`src/rtl/qif_pkg.sv`:
```
// Shared types and constants for the time-multiplexed QIF neuron scheduler.
// Holds the scheduler state encoding, datapath widths and default neuron constants.
package qif_pkg;

    localparam int VW = 8;
    localparam int SW = 10;

    localparam logic [VW-1:0] V_PEAK_DEF  = 8'd240;
    localparam logic [VW-1:0] V_RESET_DEF = 8'd0;
    localparam logic [VW-1:0] LEAK_DEF    = 8'd1;

    typedef enum logic [2:0] {
        S_IDLE,
        S_CALC,
        S_WB,
        S_EMIT,
        S_DONE
    } state_t;

endpackage

```
`src/rtl/qif_update.sv`:
```
// QIF membrane update: sum = v + (v*v >> 8) + b; spike above V_PEAK, else leak with floor at 0.
// Latency: purely combinational.
// Backpressure: none; the scheduler decides when the result is consumed.
module qif_update
    import qif_pkg::*;
#(
    parameter logic [VW-1:0] V_PEAK  = V_PEAK_DEF,
    parameter logic [VW-1:0] V_RESET = V_RESET_DEF,
    parameter logic [VW-1:0] LEAK    = LEAK_DEF
) (
    input  logic [VW-1:0] v_i,
    input  logic [VW-1:0] b_i,
    output logic [VW-1:0] result_o,
    output logic          spike_o
);

    logic [2*VW-1:0] sq;
    logic [VW-1:0]   sq_hi;
    logic [SW-1:0]   sum;

    assign sq    = v_i * v_i;
    assign sq_hi = VW'(sq >> VW);
    assign sum   = SW'(v_i) + SW'(sq_hi) + SW'(b_i);

    // Without a spike sum <= V_PEAK, so the truncation to VW bits is lossless.
    always_comb begin
        spike_o  = (sum > SW'(V_PEAK));
        result_o = V_RESET;
        if (!spike_o) begin
            result_o = (sum >= SW'(LEAK)) ? VW'(sum - SW'(LEAK)) : '0;
        end
    end

endmodule

```
`src/rtl/qif_tdm_scheduler.sv`:
```
// Sweeps N_NEURONS virtual QIF neurons through one shared update unit per start request.
// Latency: 2 cycles per neuron plus 1 per spike; done pulses in cycle 2*N+1 when spike-free.
// Backpressure: spike events hold in EMIT until spike_ready; QIF_REFRACTORY_EN adds refractory counters.
module qif_tdm_scheduler
    import qif_pkg::*;
#(
    parameter int              N_NEURONS    = 4,
    parameter logic [VW-1:0]   V_PEAK       = V_PEAK_DEF,
    parameter logic [VW-1:0]   V_RESET      = V_RESET_DEF,
    parameter logic [VW-1:0]   LEAK         = LEAK_DEF,
    parameter int              REFRAC_STEPS = 2,
    localparam int             IW           = $clog2(N_NEURONS)
) (
    input  logic          clk,
    input  logic          rst,
    input  logic          start,
    output logic          busy,
    output logic          done,
    input  logic          cfg_we,
    input  logic [IW-1:0] cfg_addr,
    input  logic [VW-1:0] cfg_b,
    output logic          spike_valid,
    output logic [IW-1:0] spike_idx,
    input  logic          spike_ready,
    input  logic [IW-1:0] mon_sel,
    output logic [VW-1:0] mon_v
);

    if (N_NEURONS < 2 || N_NEURONS > 16 || (N_NEURONS & (N_NEURONS - 1)) != 0
        || REFRAC_STEPS < 0) begin : g_param_chk
        $error("qif_tdm_scheduler: unsupported N_NEURONS or REFRAC_STEPS");
    end

    state_t        state_q, state_d;
    logic [IW-1:0] idx_q, idx_d;
    logic [VW-1:0] v_q [N_NEURONS];
    logic [VW-1:0] b_q [N_NEURONS];
    logic [VW-1:0] res_q;
    logic          spk_q;
    logic [VW-1:0] mon_q;

    logic [VW-1:0] upd_result;
    logic          upd_spike;
    logic          last_idx;
    logic          wb_spike;
    logic [VW-1:0] wb_v;

    qif_update #(
        .V_PEAK  (V_PEAK),
        .V_RESET (V_RESET),
        .LEAK    (LEAK)
    ) u_update (
        .v_i      (v_q[idx_q]),
        .b_i      (b_q[idx_q]),
        .result_o (upd_result),
        .spike_o  (upd_spike)
    );

    assign last_idx = (idx_q == IW'(N_NEURONS - 1));

`ifdef QIF_REFRACTORY_EN
    localparam int RW = (REFRAC_STEPS > 1) ? $clog2(REFRAC_STEPS + 1) : 1;

    logic [RW-1:0] refr_q [N_NEURONS];
    logic          refr_active;

    assign refr_active = (refr_q[idx_q] != '0);
    assign wb_spike    = spk_q && !refr_active;
    assign wb_v        = refr_active ? V_RESET : res_q;

    always_ff @(posedge clk) begin
        if (rst) begin
            for (int i = 0; i < N_NEURONS; i++) refr_q[i] <= '0;
        end else if (state_q == S_WB) begin
            if (refr_active) begin
                refr_q[idx_q] <= refr_q[idx_q] - RW'(1);
            end else if (spk_q) begin
                refr_q[idx_q] <= RW'(REFRAC_STEPS);
            end
        end
    end
`else
    assign wb_spike = spk_q;
    assign wb_v     = res_q;
`endif

    always_comb begin
        state_d = state_q;
        idx_d   = idx_q;
        case (state_q)
            S_IDLE: begin
                idx_d = '0;
                if (start) state_d = S_CALC;
            end
            S_CALC: state_d = S_WB;
            S_WB: begin
                if (wb_spike) begin
                    state_d = S_EMIT;
                end else if (last_idx) begin
                    state_d = S_DONE;
                end else begin
                    idx_d   = idx_q + IW'(1);
                    state_d = S_CALC;
                end
            end
            S_EMIT: begin
                if (spike_ready) begin
                    if (last_idx) begin
                        state_d = S_DONE;
                    end else begin
                        idx_d   = idx_q + IW'(1);
                        state_d = S_CALC;
                    end
                end
            end
            S_DONE:  state_d = S_IDLE;
            default: state_d = S_IDLE;
        endcase
    end

    always_ff @(posedge clk) begin
        if (rst) begin
            state_q <= S_IDLE;
            idx_q   <= '0;
        end else begin
            state_q <= state_d;
            idx_q   <= idx_d;
        end
    end

    always_ff @(posedge clk) begin
        if (rst) begin
            res_q <= V_RESET;
            spk_q <= 1'b0;
        end else if (state_q == S_CALC) begin
            res_q <= upd_result;
            spk_q <= upd_spike;
        end
    end

    always_ff @(posedge clk) begin
        if (rst) begin
            for (int i = 0; i < N_NEURONS; i++) v_q[i] <= V_RESET;
        end else if (state_q == S_WB) begin
            v_q[idx_q] <= wb_v;
        end
    end

    // Bias writes are allowed mid-sweep; CALC sees the old value on a same-cycle collision.
    always_ff @(posedge clk) begin
        if (rst) begin
            for (int i = 0; i < N_NEURONS; i++) b_q[i] <= '0;
        end else if (cfg_we) begin
            b_q[cfg_addr] <= cfg_b;
        end
    end

    always_ff @(posedge clk) begin
        if (rst) mon_q <= V_RESET;
        else     mon_q <= v_q[mon_sel];
    end

    assign busy        = (state_q != S_IDLE);
    assign done        = (state_q == S_DONE);
    assign spike_valid = (state_q == S_EMIT);
    assign spike_idx   = idx_q;
    assign mon_v       = mon_q;

endmodule
```
`config.mk`:
```
export PLATFORM = ihp-sg13g2
export DESIGN_NAME = qif_tdm_scheduler
export DESIGN_NICKNAME = d
export VERILOG_FILES = /design/src/rtl/qif_pkg.sv /design/src/rtl/qif_update.sv /design/src/rtl/qif_tdm_scheduler.sv
export SDC_FILE = /design/constraint.sdc
export NUM_CORES = 1
export LEC_CHECK = 0
export ABC_AREA = 1
export BUFFER_PORTS_ARGS = -buffer_cell sg13g2_buf_2
export CELL_PAD_IN_SITES_DETAIL_PLACEMENT = 1
export CELL_PAD_IN_SITES_GLOBAL_PLACEMENT = 1
export CORE_UTILIZATION = 47
export CTS_CLUSTER_SIZE = 4
export DETAILED_ROUTE_END_ITERATION = 16
export MAX_ROUTING_LAYER = Metal4
export PLACE_DENSITY_LB_ADDON = 0.1
export SLEW_MARGIN = 20
export SYNTH_ARGS = -nofsm -noshare
export SYNTH_HDL_FRONTEND = slang
export SYNTH_HIERARCHICAL = 1
export SYNTH_SLANG_ARGS = --single-unit
export TNS_END_PERCENT = 20
```
`constraint.sdc`:
```
create_clock -name clk -period 9.15 [get_ports clk]
set_input_delay 1.83 -clock clk [delete_from_list [all_inputs] [get_ports clk]]
set_output_delay 1.83 -clock clk [all_outputs]
set_load 0.01 [all_outputs]
```
==> impl_summary.txt, run 1 <==
----------------------------------------------------
[GRT]
  Remaining global-route overflow ... 0
  Number of global-route vias before repair ... 6290
  First-pass GRT wire length ... 38600 um
  Tot GR Track Use ... 0.125
  Antenna violations before repair ... 0
  Pin count of the biggest net entering global routing ... 17

[Setup path]
  Library cell appearing most often on the critical path ... nand2_2
  Slowest stage delay, CP ... between 0.4 and 0.5 ns
  Kind of cell adding the most delay to the critical path ... simple AND/OR/NAND/NOR gates
  Setup Crit Path Kind ... reg2reg
  Crit-path max FO ... 8
  Arrival time worst endpoint ... between 4 and 5 ns
  R2r worst-path depth ... 35
  Critical-path cell with the highest stage delay ... a22oi_1
  Sort of element at the end of the critical path ... flip-flop
  Data required time of the critical path ... 9.32 ns
  Critical register-to-register path endpoint ... res_q[6]
  Sum of buffers and inverters on the critical path ... 4
  Kind of start point of the critical path ... flip-flop
  Worst reg-to-reg setup slack ... 4.88 ns

[Detailed routing]
  Detail-routed via count per cell ... 5.64
  Total via count after detailed routing ... 5835
  Detailed-route DRC error count ... 0
  Violation count after the first detailed-route iteration ... roughly 290
  Number of detailed-route iterations in the first pass ... 4
  Final routed wirelength across all metal layers ... 23900 um
  Wire length the detailed router placed on Metal2 ... 13600 um
  Antenna-violating nets left ... 0
  Routed length per instance ... 23.1 um
  Length of routed Metal4 wiring ... 301 um
  Detail Route Metal3 WL ... about 10000 um

[Run]
  Max-cap check violation count ... 0

[Power]
  Int Pwr ... 0.881 mW
  Part of the power in combinational logic ... 0.177
  Power Density ... 87.4 nW/um^2
  Leakage power figure ... 661 nW
  Share of power burned in the clock network ... 0.340
  Sequential fraction of design power ... 0.483
  Switching share of total power ... 0.229
  Worst vdd rail ir drop ... 2.48 mV
  P_sw ... 0.261 mW
  Total power consumption of the routed design ... about 1.1 mW

[Timing]
  Tcrit/Tclk final ... 0.467
  Max-slew headroom ... 0.791
  Minimum period implied by the final worst setup slack ... between 4 and 5 ns
  Number of failing setup endpoints in the final timing report ... 0
  Clk_skew ... 0.0102 ns
  Slew at the pin closest to its max-slew limit ... between 0.5 and 0.6 ns
  Final Hold Viols ... 0
  Pins over their fanout limit ... 1
  Post-layout worst setup margin ... between 4 and 5 ns
  Max Fclk ... 0.234 GHz
  Unrepaired setup endpoints after global routing ... no
  Post-route setup TNS ... 0 ns
  Max Transition Viols Final ... 0

[Clocking]
  Buffers inserted during post-CTS setup optimization ... 0
  Number of buffers added by the clock tree synthesis step ... 17
  Root buffer selected by CTS ... buf_8
  Clock slew seen by the registers of the worst setup and hold paths ... 0.03 ns
  Buffer depth of the longest clock path ... 2
  Number of gates resized after cts ... 0
  Clock tree from TritonCTS ... built
  Level count of the clock H-tree ... 4
  Clock insertion delay at the later pin of the skew report ... around 0.31 ns
  CTS hold repair buffers ... 0
  Total clock sinks ... 88

[Finish]
  Total area of multi-input combinational cells ... just over 6000 um^2
  Area Overhead vs Synth ... 12.6%
  Final Net Count ... around 1000
  Final-layout fill cell count ... 1783
  Reg area ... about 4300 um^2
  Fin cells ... 1034
  Share of the core filled with cells ... 0.538
  Proportion of layout cells with a drive suffix above 1 ... 0.130
  ANT cells ... 0

[Run status]
  Outcome ... finished, violations left
  Violated checks ... max-fanout violations

[Worst hold path]
  Worst hold path stage count ... 2
  Critical hold path startpoint ... b_q[2][2]
  Class of the tightest hold or removal check ... reg2reg
  Worst Hold Path EP ... b_q[2][2]

[Synth]
  Top_reg_cell synth ... dfrbpq_1
  Most numerous cell types in the synthesized netlist ... nand2_1 (177), inv_1 (99), o21ai_1 (95)
  Seq/Total Area, Yosys ... 0.371
  Share of cell area taken by muxes after synthesis ... 0
  Post-Syn Area per Cell ... roughly 13 um^2
  Cell area after synthesis ... between 10000 and 15000 um^2
  Top-area cell type share of the netlist area ... 0.371
  Yosys top cell by area ... dfrbpq_1
  Post-synthesis instance total ... ~890
  Parity-gate share of the synthesized area counting xor and xnor cells ... 0.0612
  Share of the synthesized area in compound gates (AO/OA/AOI/OAI) ... 0.166
  Distinct cell type count of the synthesized netlist ... 32
  Synthesis Warnings ... 4
  Share of synthesized cell area in and, or, nand and nor gates ... 0.305
  Yosys reg bits ... 88
  Dominant combinational cell family by area after synthesis ... simple AND/OR/NAND/NOR gates
  Top cells by area in the synthesized netlist ... dfrbpq_1 (37%), nand2_1 (11%), o21ai_1 (7.4%), nand3_1 (6.3%), a21oi_1 (5.1%)
  Cell with the most instances after synthesis ... nand2_1

[Floorplanning]
  Core region area ... 24300 um^2
  Die W ... 192 um
  Row cnt ... between 40 and 50
  Total number of tap cells ... 0
  IO Count ... 30
  Initial Utilization ... 0.478
  Die Height ... 192 um
  DIE AREA ... about 37000 um^2

[Placed design]
  Number of I/O port buffers ... 29
  Final HPWL DP ... ~20000 um
  Routability congestion estimate from global placement ... 0.587
  Placed Cells incl. Taps ... 1009
  Post-placement setup slack ... 4.89 ns

----------------------------------------------------
power groups by stage:
stage	clock network, mW	logic, mW	registers [mW]
6_report	0.389	0.202	0.553
3_3_place_gp	0	0.199	0.557
5_1_grt	0.409	0.227	0.554
2_1_floorplan	0	0.166	0.554
4_1_cts	0.392	0.203	0.553
3_5_place_dp	0	0.201	0.558
per-stage QoR:
step | hold slack (ns) | cell area, um^2
floorplan | 0.268 | 12300
finish | 0.289 | 13100
global placement | 0.280 | 12300
global route | 0.304 | 13100
detailed placement | 0.282 | 12300
CTS | 0.293 | 13100
logic make-up after synthesis:
kind of cell,count (synthesis)
buf+inv,144
flops,88
compound gates,199
simple gates,412
xor+xnor,49
other cells,1
worst min-delay path, cell delays in order (launching register included):
cell	delay [ns]
dfrbpq_1	0.18
nand2_1	0.04
o21ai_1	0.04
flip-flops by register name, indices dropped and copies added (netlist names), named ones only:
name	cells
mon_v	8
spike_idx	2
res_q	8
spk_q	1
v_q	32
b_q	32
state_q	3
worst max-delay path by stage:
stage / cells past startpoint / endpoint / start / slack, ns
after floorplan: 33 / res_q[1] / flip-flop / 5.88
after global routing: 38 / res_q[6] / flip-flop / 4.28
final: 35 / res_q[6] / flip-flop / 4.88
after CTS: 35 / res_q[6] / flip-flop / 4.88
after detailed placement: 35 / res_q[6] / flip-flop / 4.89
after global placement: 35 / res_q[6] / flip-flop / 4.99
cell type report:
cell class,count,share of cell area
multi-input cells,660,0.472
clock buffers,17,0.0573
tie cells,88,0.0488
flip-flops and latches,88,0.330
inverters,112,0.0506
repair buffers,61,0.0379
clock inverters,8,0.00333
per-layer routing:
| layer | vias up | part of all wire | track usage |
|---|---|---|---|
| Metal2 | 2621 | 0.57 | 0.231 |
| Metal4 | 0 | 0.013 | 0 |
| Metal3 | 51 | 0.42 | 0.140 |
| Metal5 | - | 0 | - |
| Metal1 | 3163 | - | - |
layout by cell type (no fill, tap or decap):
| cell type | count |
|---|---|
| nand3b_1 | 3 |
| a21oi_2 | 8 |
| or2_1 | 2 |
| xnor2_1 | 26 |
| buf_1 | 32 |
| nand2_1 | 177 |
| xor2_1 | 23 |
| a22oi_1 | 20 |
| nor3_1 | 11 |
| nand2b_1 | 30 |
| nor3_2 | 5 |
| tiehi | 88 |
| inv_1 | 107 |
| buf_2 | 29 |
| nor2_1 | 25 |
| nor2b_1 | 11 |
| nor2_2 | 9 |
| inv_2 | 9 |
| o21ai_1 | 95 |
| and2_1 | 5 |
| nand2b_2 | 2 |
| buf_8 | 1 |
| inv_8 | 2 |
| nand2_2 | 49 |
| inv_4 | 2 |
| buf_16 | 16 |
| nor2b_2 | 2 |
| a221oi_1 | 1 |
| a21oi_1 | 65 |
| dfrbpq_1 | 88 |
| nand3_1 | 81 |
| a21o_1 | 10 |
Power figures use the tool's default switching activity.
==> inputs of run 2 (changes only) <==
- clock period: 9.15 -> 4.4 ns (I/O delays scaled with it)
==> impl_summary.txt, run 2 (synthesized netlist as in run 1, its figures left out) <==
----------------------------------------------------
[Run status]
  Outcome ... finished, violations left
  Violated checks ... max-fanout violations

[GRT]
  Metal2 Use GR ... 0.217 (-0.0136)
  First-pass GRT wire length ... 38300 um (-0.90%)
  Metal3 Resource Use GR ... 0.142 (+0.00274)
  Tot GR Track Use ... 0.122 (-0.00276)
  Number of global-route vias before repair ... 6329 (+0.62%)
  Remaining global-route overflow ... 0 (unchanged)
  Antenna violations before repair ... 0 (unchanged)
  Global routing's busiest layer ... Metal2
  Pin count of the biggest net entering global routing ... 17 (unchanged)
  Global-route track usage on Metal4 ... 0.00108 (+0.00108)

[Floorplanning]
  IO Count ... 30 (unchanged)
  Core region area ... 24300 um^2 (unchanged)
  Initial Utilization ... 0.478 (unchanged)
  Row cnt ... 41 (unchanged)
  Total number of tap cells ... 0 (unchanged)
  Die W ... 192 um (unchanged)
  Die Height ... 192 um (unchanged)
  DIE AREA ... 37000 um^2 (unchanged)

[Timing]
  Pins over their fanout limit ... 1 (unchanged)
  Tcrit/Tclk final ... 0.901 (+0.434)
  Max Transition Viols Final ... 0 (unchanged)
  Worst hold-check slack ... 0.288 ns (-0.000359 ns)
  Number of failing setup endpoints in the final timing report ... 0 (unchanged)
  Post-route setup TNS ... 0 ns (unchanged)
  Slew at the pin closest to its max-slew limit ... 0.262 ns (-0.261 ns)
  Post-layout worst setup margin ... 0.435 ns (-4.44 ns)
  Minimum period implied by the final worst setup slack ... 3.96 ns (-0.309 ns)
  Max-slew headroom ... 0.895 (+0.104)
  Max Fclk ... 0.252 GHz (+7.8%)
  Clk_skew ... 0.00983 ns (-0.000357 ns)
  Final Hold Viols ... 0 (unchanged)

[Setup path]
  Kind of cell adding the most delay to the critical path ... simple AND/OR/NAND/NOR gates
  Crit-path max FO ... 8 (unchanged)
  Library cell appearing most often on the critical path ... nand2_2
  Critical-path cell with the highest stage delay ... a22oi_1
  Sum of buffers and inverters on the critical path ... 4 (unchanged)
  Kind of start point of the critical path ... flip-flop
  Slowest stage delay, CP ... 0.24 ns (-0.18 ns)
  Setup Crit Path Kind ... reg2reg
  Worst reg-to-reg setup slack ... 0.44 ns (-4.44 ns)
  Worst path depth ... 36 (+2.9%)
  Critical register-to-register path endpoint ... res_q[6]
  Sort of element at the end of the critical path ... flip-flop
  Data required time of the critical path ... 4.56 ns (-4.76 ns)
  Arrival time worst endpoint ... 4.13 ns (-0.32 ns)
  R2r worst-path depth ... 36 (+2.9%)

[Finish]
  Final cell area excluding filler cells ... 13300 um^2 (+1.4%)
  ANT cells ... 0 (unchanged)
  Reg area ... 4310 um^2 (unchanged)
  Top library cells by usage in the layout, fill and taps aside ... nand2_1 (177), inv_1 (107), o21ai_1 (95), dfrbpq_1 (88), tiehi (88)
  Final Net Count ... 1061 (+1.5%)
  Most common library cell in the layout ignoring fill and taps ... nand2_1
  Proportion of layout cells with a drive suffix above 1 ... 0.134 (+0.00469)
  Registers with the most flip-flops ... b_q: 32 flops, v_q: 32 flops
  Share of the core filled with cells ... 0.545 (+0.00768)
  Total area of multi-input combinational cells ... 6180 um^2 (unchanged)
  Area Overhead vs Synth ... 14.2%
  Fin cells ... 1050 (+1.5%)
  Final-layout fill cell count ... 1841 (+3.3%)

[Clocking]
  Total clock sinks ... 88 (unchanged)
  Buffer depth of the longest clock path ... 2 (unchanged)
  Clock tree from TritonCTS ... built
  Level count of the clock H-tree ... 4 (unchanged)
  Clock insertion delay at the later pin of the skew report ... 0.30 ns (about the same)
  Number of buffers added by the clock tree synthesis step ... 17 (unchanged)
  Root buffer selected by CTS ... buf_8
  Clock slew seen by the registers of the worst setup and hold paths ... 0.03 ns (about the same)

[Detailed routing]
  Antenna-violating nets left ... 0 (unchanged)
  Number of detailed-route iterations in the first pass ... 4 (unchanged)
  Detailed-route DRC error count ... 0 (unchanged)
  Final routed wirelength across all metal layers ... 23700 um (-0.78%)
  Detail-routed via count per cell ... 5.56 (-1.5%)
  Routed length per instance ... 22.6 um (-2.3%)
  Total via count after detailed routing ... 5838 (+0.051%)
  Violation count after the first detailed-route iteration ... 279 (-3.5%)

[Placed design]
  Post-placement setup slack ... 0.295 ns (-4.60 ns)
  Routability congestion estimate from global placement ... 0.579 (-1.4%)
  Final HPWL DP ... 18700 um (-4.4%)
  Placed Cells incl. Taps ... 1014 (+0.50%)
  Placed Area ... 12300 um^2 (+0.30%)
  Number of I/O port buffers ... 29 (unchanged)

[Run]
  Max-cap check violation count ... 0 (unchanged)

[Power]
  Total power consumption of the routed design ... 2.39 mW (+110%)
  Leakage power figure ... 639 nW (-3.4%)
  Power Density ... 180 nW/um^2 (+110%)
  Worst vdd rail ir drop ... 2.25 mV (-9.3%)

[Worst hold path]
  Worst hold path stage count ... 2 (unchanged)
  Worst Hold Path EP ... b_q[1][5]
  Class of the tightest hold or removal check ... reg2reg
  Critical hold path startpoint ... b_q[1][5]

----------------------------------------------------
## run 2: cell count changes in the layout (fill, tap and decap cells not counted)
cell and delta:
buf_2 +3, buf_1 +9, buf_8 +4
## run 2: layer usage
layer,routed length (um),up-vias
Metal5,0,-
Metal4,518,0
Metal3,10300,67
Metal2,12900,2584
Metal1,-,3187
## run 2: final cells by class
cell class / count / share of cell area
Clock buffer: 17 / 0.0565
Clock inverter: 8 / 0.00328
Inverter: 112 / 0.0499
Multi-Input combinational cell: 660 / 0.466
Sequential cell: 88 / 0.325
Tie cell: 88 / 0.0481
Timing Repair Buffer: 77 / 0.0514
## run 2: timing repair
action | in CTS | in global routing
hold buffers | 0 | 0
setup endpoints to repair | 0 | 9
resized for setup | 0 | 1
setup buffers | 0 | 11
## run 2: worst max path at each step
| stage | endpoint |
|---|---|
| after floorplan | res_q[1] |
| after global placement | res_q[6] |
| after detailed placement | res_q[6] |
| after CTS | res_q[6] |
| after global routing | res_q[6] |
| final | res_q[6] |
## run 2: power breakdown
part	internal (mW)	total (mW)	switching [mW]
Combinational	0.165	0.434	0.269
Clock	0.549	0.807	0.257
Sequential	1.13	1.15	0.0191
Total	1.84	2.39	0.545
## run 2: worst register-to-register path, delay by kind of cell (launching register included)
| family | cells | stage delay [ns] |
|---|---|---|
| AO/OA/AOI/OAI | 7 | 0.82 |
| XOR/XNOR | 2 | 0.32 |
| buffers and inverters | 4 | 0.52 |
| flip-flops | 1 | 0.19 |
| AND/OR/NAND/NOR | 23 | 1.97 |
==> inputs of run 3 (changes only) <==
- SYNTH_HIERARCHICAL: 1 -> default
==> impl_summary.txt, run 3 <==
----------------------------------------------------
[Detailed routing]
  Routed length per instance ... 22.7 um (+0.61%)
  Number of detailed-route iterations in the first pass ... 4 (unchanged)
  Total via count after detailed routing ... 5986 (+2.5%)
  Antenna-violating nets left ... 0 (unchanged)
  Detail-routed via count per cell ... 5.51 (-0.96%)
  Final routed wirelength across all metal layers ... 24700 um (+4.2%)
  Wire length the detailed router placed on Metal2 ... 13700 um (+6.2%)
  Detail Route Metal3 WL ... 10500 um (+1.8%)
  Length of routed Metal4 wiring ... 515 um (-0.58%)
  Detailed-route DRC error count ... 0 (unchanged)
  Violation count after the first detailed-route iteration ... 381 (+37%)

[Placed design]
  Number of I/O port buffers ... 29 (unchanged)
  Placed Cells incl. Taps ... 1045 (+3.1%)
  Post-placement setup slack ... 0.268 ns (-0.0262 ns)
  Placed Area ... 12300 um^2 (-0.19%)
  Routability congestion estimate from global placement ... 0.578 (about the same)
  Final HPWL DP ... 20100 um (+7.2%)

[Synth]
  Share of synthesized cell area in and, or, nand and nor gates ... 0.348 (+0.0430)
  Top-area cell type share of the netlist area ... 0.375 (+0.00378)
  Cell area after synthesis ... 11500 um^2 (-1.0%)
  Parity-gate share of the synthesized area counting xor and xnor cells ... 0.0517 (-0.00947)
  Post-synthesis instance total ... 920 (+3.0%)
  Yosys reg bits ... 88 (unchanged)
  Top cells by area in the synthesized netlist ... dfrbpq_1 (37%), nand2_1 (13%), o21ai_1 (7.7%), nand3_1 (7.1%), inv_1 (4.9%)
  Yosys top cell by area ... dfrbpq_1
  Top_reg_cell synth ... dfrbpq_1
  Dominant combinational cell family by area after synthesis ... simple AND/OR/NAND/NOR gates
  Share of cell area taken by muxes after synthesis ... 0 (unchanged)
  Post-Syn Area per Cell ... 12.5 um^2 (-3.9%)
  Most numerous cell types in the synthesized netlist ... nand2_1 (200), inv_1 (104), o21ai_1 (98)
  Seq/Total Area, Yosys ... 0.375 (+0.00378)
  Distinct cell type count of the synthesized netlist ... 30 (-6.3%)
  Share of the synthesized area in compound gates (AO/OA/AOI/OAI) ... 0.140 (-0.0255)
  Synthesis Warnings ... 1 (-3)
  Cell with the most instances after synthesis ... nand2_1

[Finish]
  Top library cells by usage in the layout, fill and taps aside ... nand2_1 (199), inv_1 (112), o21ai_1 (98), nand3_1 (90), tiehi (88)
  Fin cells ... 1087 (+3.5%)
  Area Overhead vs Synth ... 15.2%
  ANT cells ... 0 (unchanged)
  Final Net Count ... 1098 (+3.5%)
  Final cell area excluding filler cells ... 13300 um^2 (about the same)
  Registers with the most flip-flops ... b_q: 32 flops, v_q: 32 flops
  Most common library cell in the layout ignoring fill and taps ... nand2_1
  Final-layout fill cell count ... 1837 (-0.22%)
  Share of the core filled with cells ... 0.548 (+0.00283)
  Proportion of layout cells with a drive suffix above 1 ... 0.107 (-0.0276)

[Timing]
  Post-route setup TNS ... 0 ns (unchanged)
  Slew at the pin closest to its max-slew limit ... 0.431 ns (+0.168 ns)
  Minimum period implied by the final worst setup slack ... 3.93 ns (-0.0330 ns)
  Pins over their fanout limit ... 1 (unchanged)
  Max Transition Viols Final ... 0 (unchanged)
  Clk_skew ... 0.0109 ns (+0.00111 ns)
  Final Hold Viols ... 0 (unchanged)
  Max-slew headroom ... 0.828 (-0.0671)
  Tcrit/Tclk final ... 0.894 (-0.00749)
  Number of failing setup endpoints in the final timing report ... 0 (unchanged)
  Post-layout worst setup margin ... 0.468 ns (+0.0330 ns)
  Max Fclk ... 0.254 GHz (+0.84%)

[Clocking]
  Clock slew seen by the registers of the worst setup and hold paths ... 0.03 ns (about the same)
  Root buffer selected by CTS ... buf_8
  Clock tree from TritonCTS ... built
  Total clock sinks ... 88 (unchanged)
  CTS hold repair buffers ... 0 (unchanged)
  Number of buffers added by the clock tree synthesis step ... 17 (unchanged)
  Clock insertion delay at the later pin of the skew report ... 0.30 ns (about the same)
  Buffer depth of the longest clock path ... 2 (unchanged)
  Level count of the clock H-tree ... 4 (unchanged)

[Run status]
  Violated checks ... max-fanout violations
  Outcome ... finished, violations left

[Setup path]
  Kind of start point of the critical path ... flip-flop
  Sum of buffers and inverters on the critical path ... 5 (+1)
  Data required time of the critical path ... 4.57 ns (about the same)
  Kind of cell adding the most delay to the critical path ... simple AND/OR/NAND/NOR gates
  Slowest stage delay, CP ... 0.25 ns (about the same)
  Sort of element at the end of the critical path ... flip-flop
  Critical-path cell with the highest stage delay ... dfrbpq_2
  Setup Crit Path Kind ... reg2reg
  Worst reg-to-reg setup slack ... 0.47 ns (+0.03 ns)
  Crit-path max FO ... 7 (-1)
  Arrival time worst endpoint ... 4.10 ns (-0.03 ns)
  Library cell appearing most often on the critical path ... nand2_1

[Floorplanning]
  DIE AREA ... 36700 um^2 (-0.83%)
  Die Height ... 191 um (-0.42%)
  Die W ... 191 um (-0.42%)
  Row cnt ... 41 (unchanged)
  Total number of tap cells ... 0 (unchanged)
  IO Count ... 30 (unchanged)
  Core region area ... 24200 um^2 (-0.61%)
  Initial Utilization ... 0.476 (-0.00194)

[GRT]
  Pin count of the biggest net entering global routing ... 17 (unchanged)
  First-pass GRT wire length ... 39100 um (+2.0%)
  Number of global-route vias before repair ... 6364 (+0.55%)
  Antenna violations before repair ... 0 (unchanged)
  Remaining global-route overflow ... 0 (unchanged)
  Tot GR Track Use ... 0.128 (+0.00568)

[Power]
  Power Density ... 158 nW/um^2 (-12%)
  Worst vdd rail ir drop ... 5.15 mV (+130%)
  Leakage power figure ... 623 nW (-2.5%)

[Run]
  Max-cap check violation count ... 0 (unchanged)

[Worst hold path]
  Class of the tightest hold or removal check ... reg2reg

----------------------------------------------------
run 3: per-stage QoR:
stage          hold WS [ns]  total power [mW]
3_5_place_dp          0.281              1.30
3_3_place_gp          0.277              1.30
6_report              0.287              2.10
4_1_cts               0.290              2.11
5_1_grt               0.305              2.16
2_1_floorplan         0.268              1.26
run 3: where the power goes:
group / internal (mW) / switching [mW] / total (mW)
clock: 0.549 / 0.252 / 0.802
combinational: 0.0520 / 0.112 / 0.164
sequential: 1.12 / 0.0109 / 1.13
run 3: worst register-to-register path, delay by kind of cell, from the launching register on:
family	cells	stage delay [ns]
and+or+nand+nor	27	2.23
buffers and inverters	5	0.54
DFF	1	0.25
AOI/OAI and AO/OA	4	0.34
xor gates and xnor gates	3	0.45
run 3: cells by family after synthesis:
kind of cell	Yosys count
flip-flops	88
other	1
XOR/XNOR	41
buffers and inverters	136
AND/OR/NAND/NOR	482
AO/OA/AOI/OAI	172
run 3: layer usage:
metal / vias up / share of wire / track usage
Metal4: 0 / 0.021 / 0.00207
Metal2: 2672 / 0.56 / 0.233
Metal5: - / 0 / -
Metal1: 3249 / - / -
Metal3: 65 / 0.42 / 0.144
run 3: final cells by class:
type,count,area (um^2),area share
tie,88,639,0.0482
timing repair buffer,81,671,0.0507
clock buffer,17,749,0.0565
clock inverter,8,43.5,0.00329
inverter,110,624,0.0471
sequential,88,4310,0.326
multi-input combinational,695,6210,0.469
run 3: what timing repair did:
item	in CTS	in global routing
gates resized for setup	0	6
endpoints found under the setup margin	0	9
setup buffers	0	17
run 3: worst paths after layout:
path | from | to | cells after the start
min | b_q[1][7] | b_q[1][7] | 2
min reg2reg | b_q[1][7] | b_q[1][7] | 2
max | flip-flop | res_q[1] | 39
max reg2reg | flip-flop | res_q[1] | 39
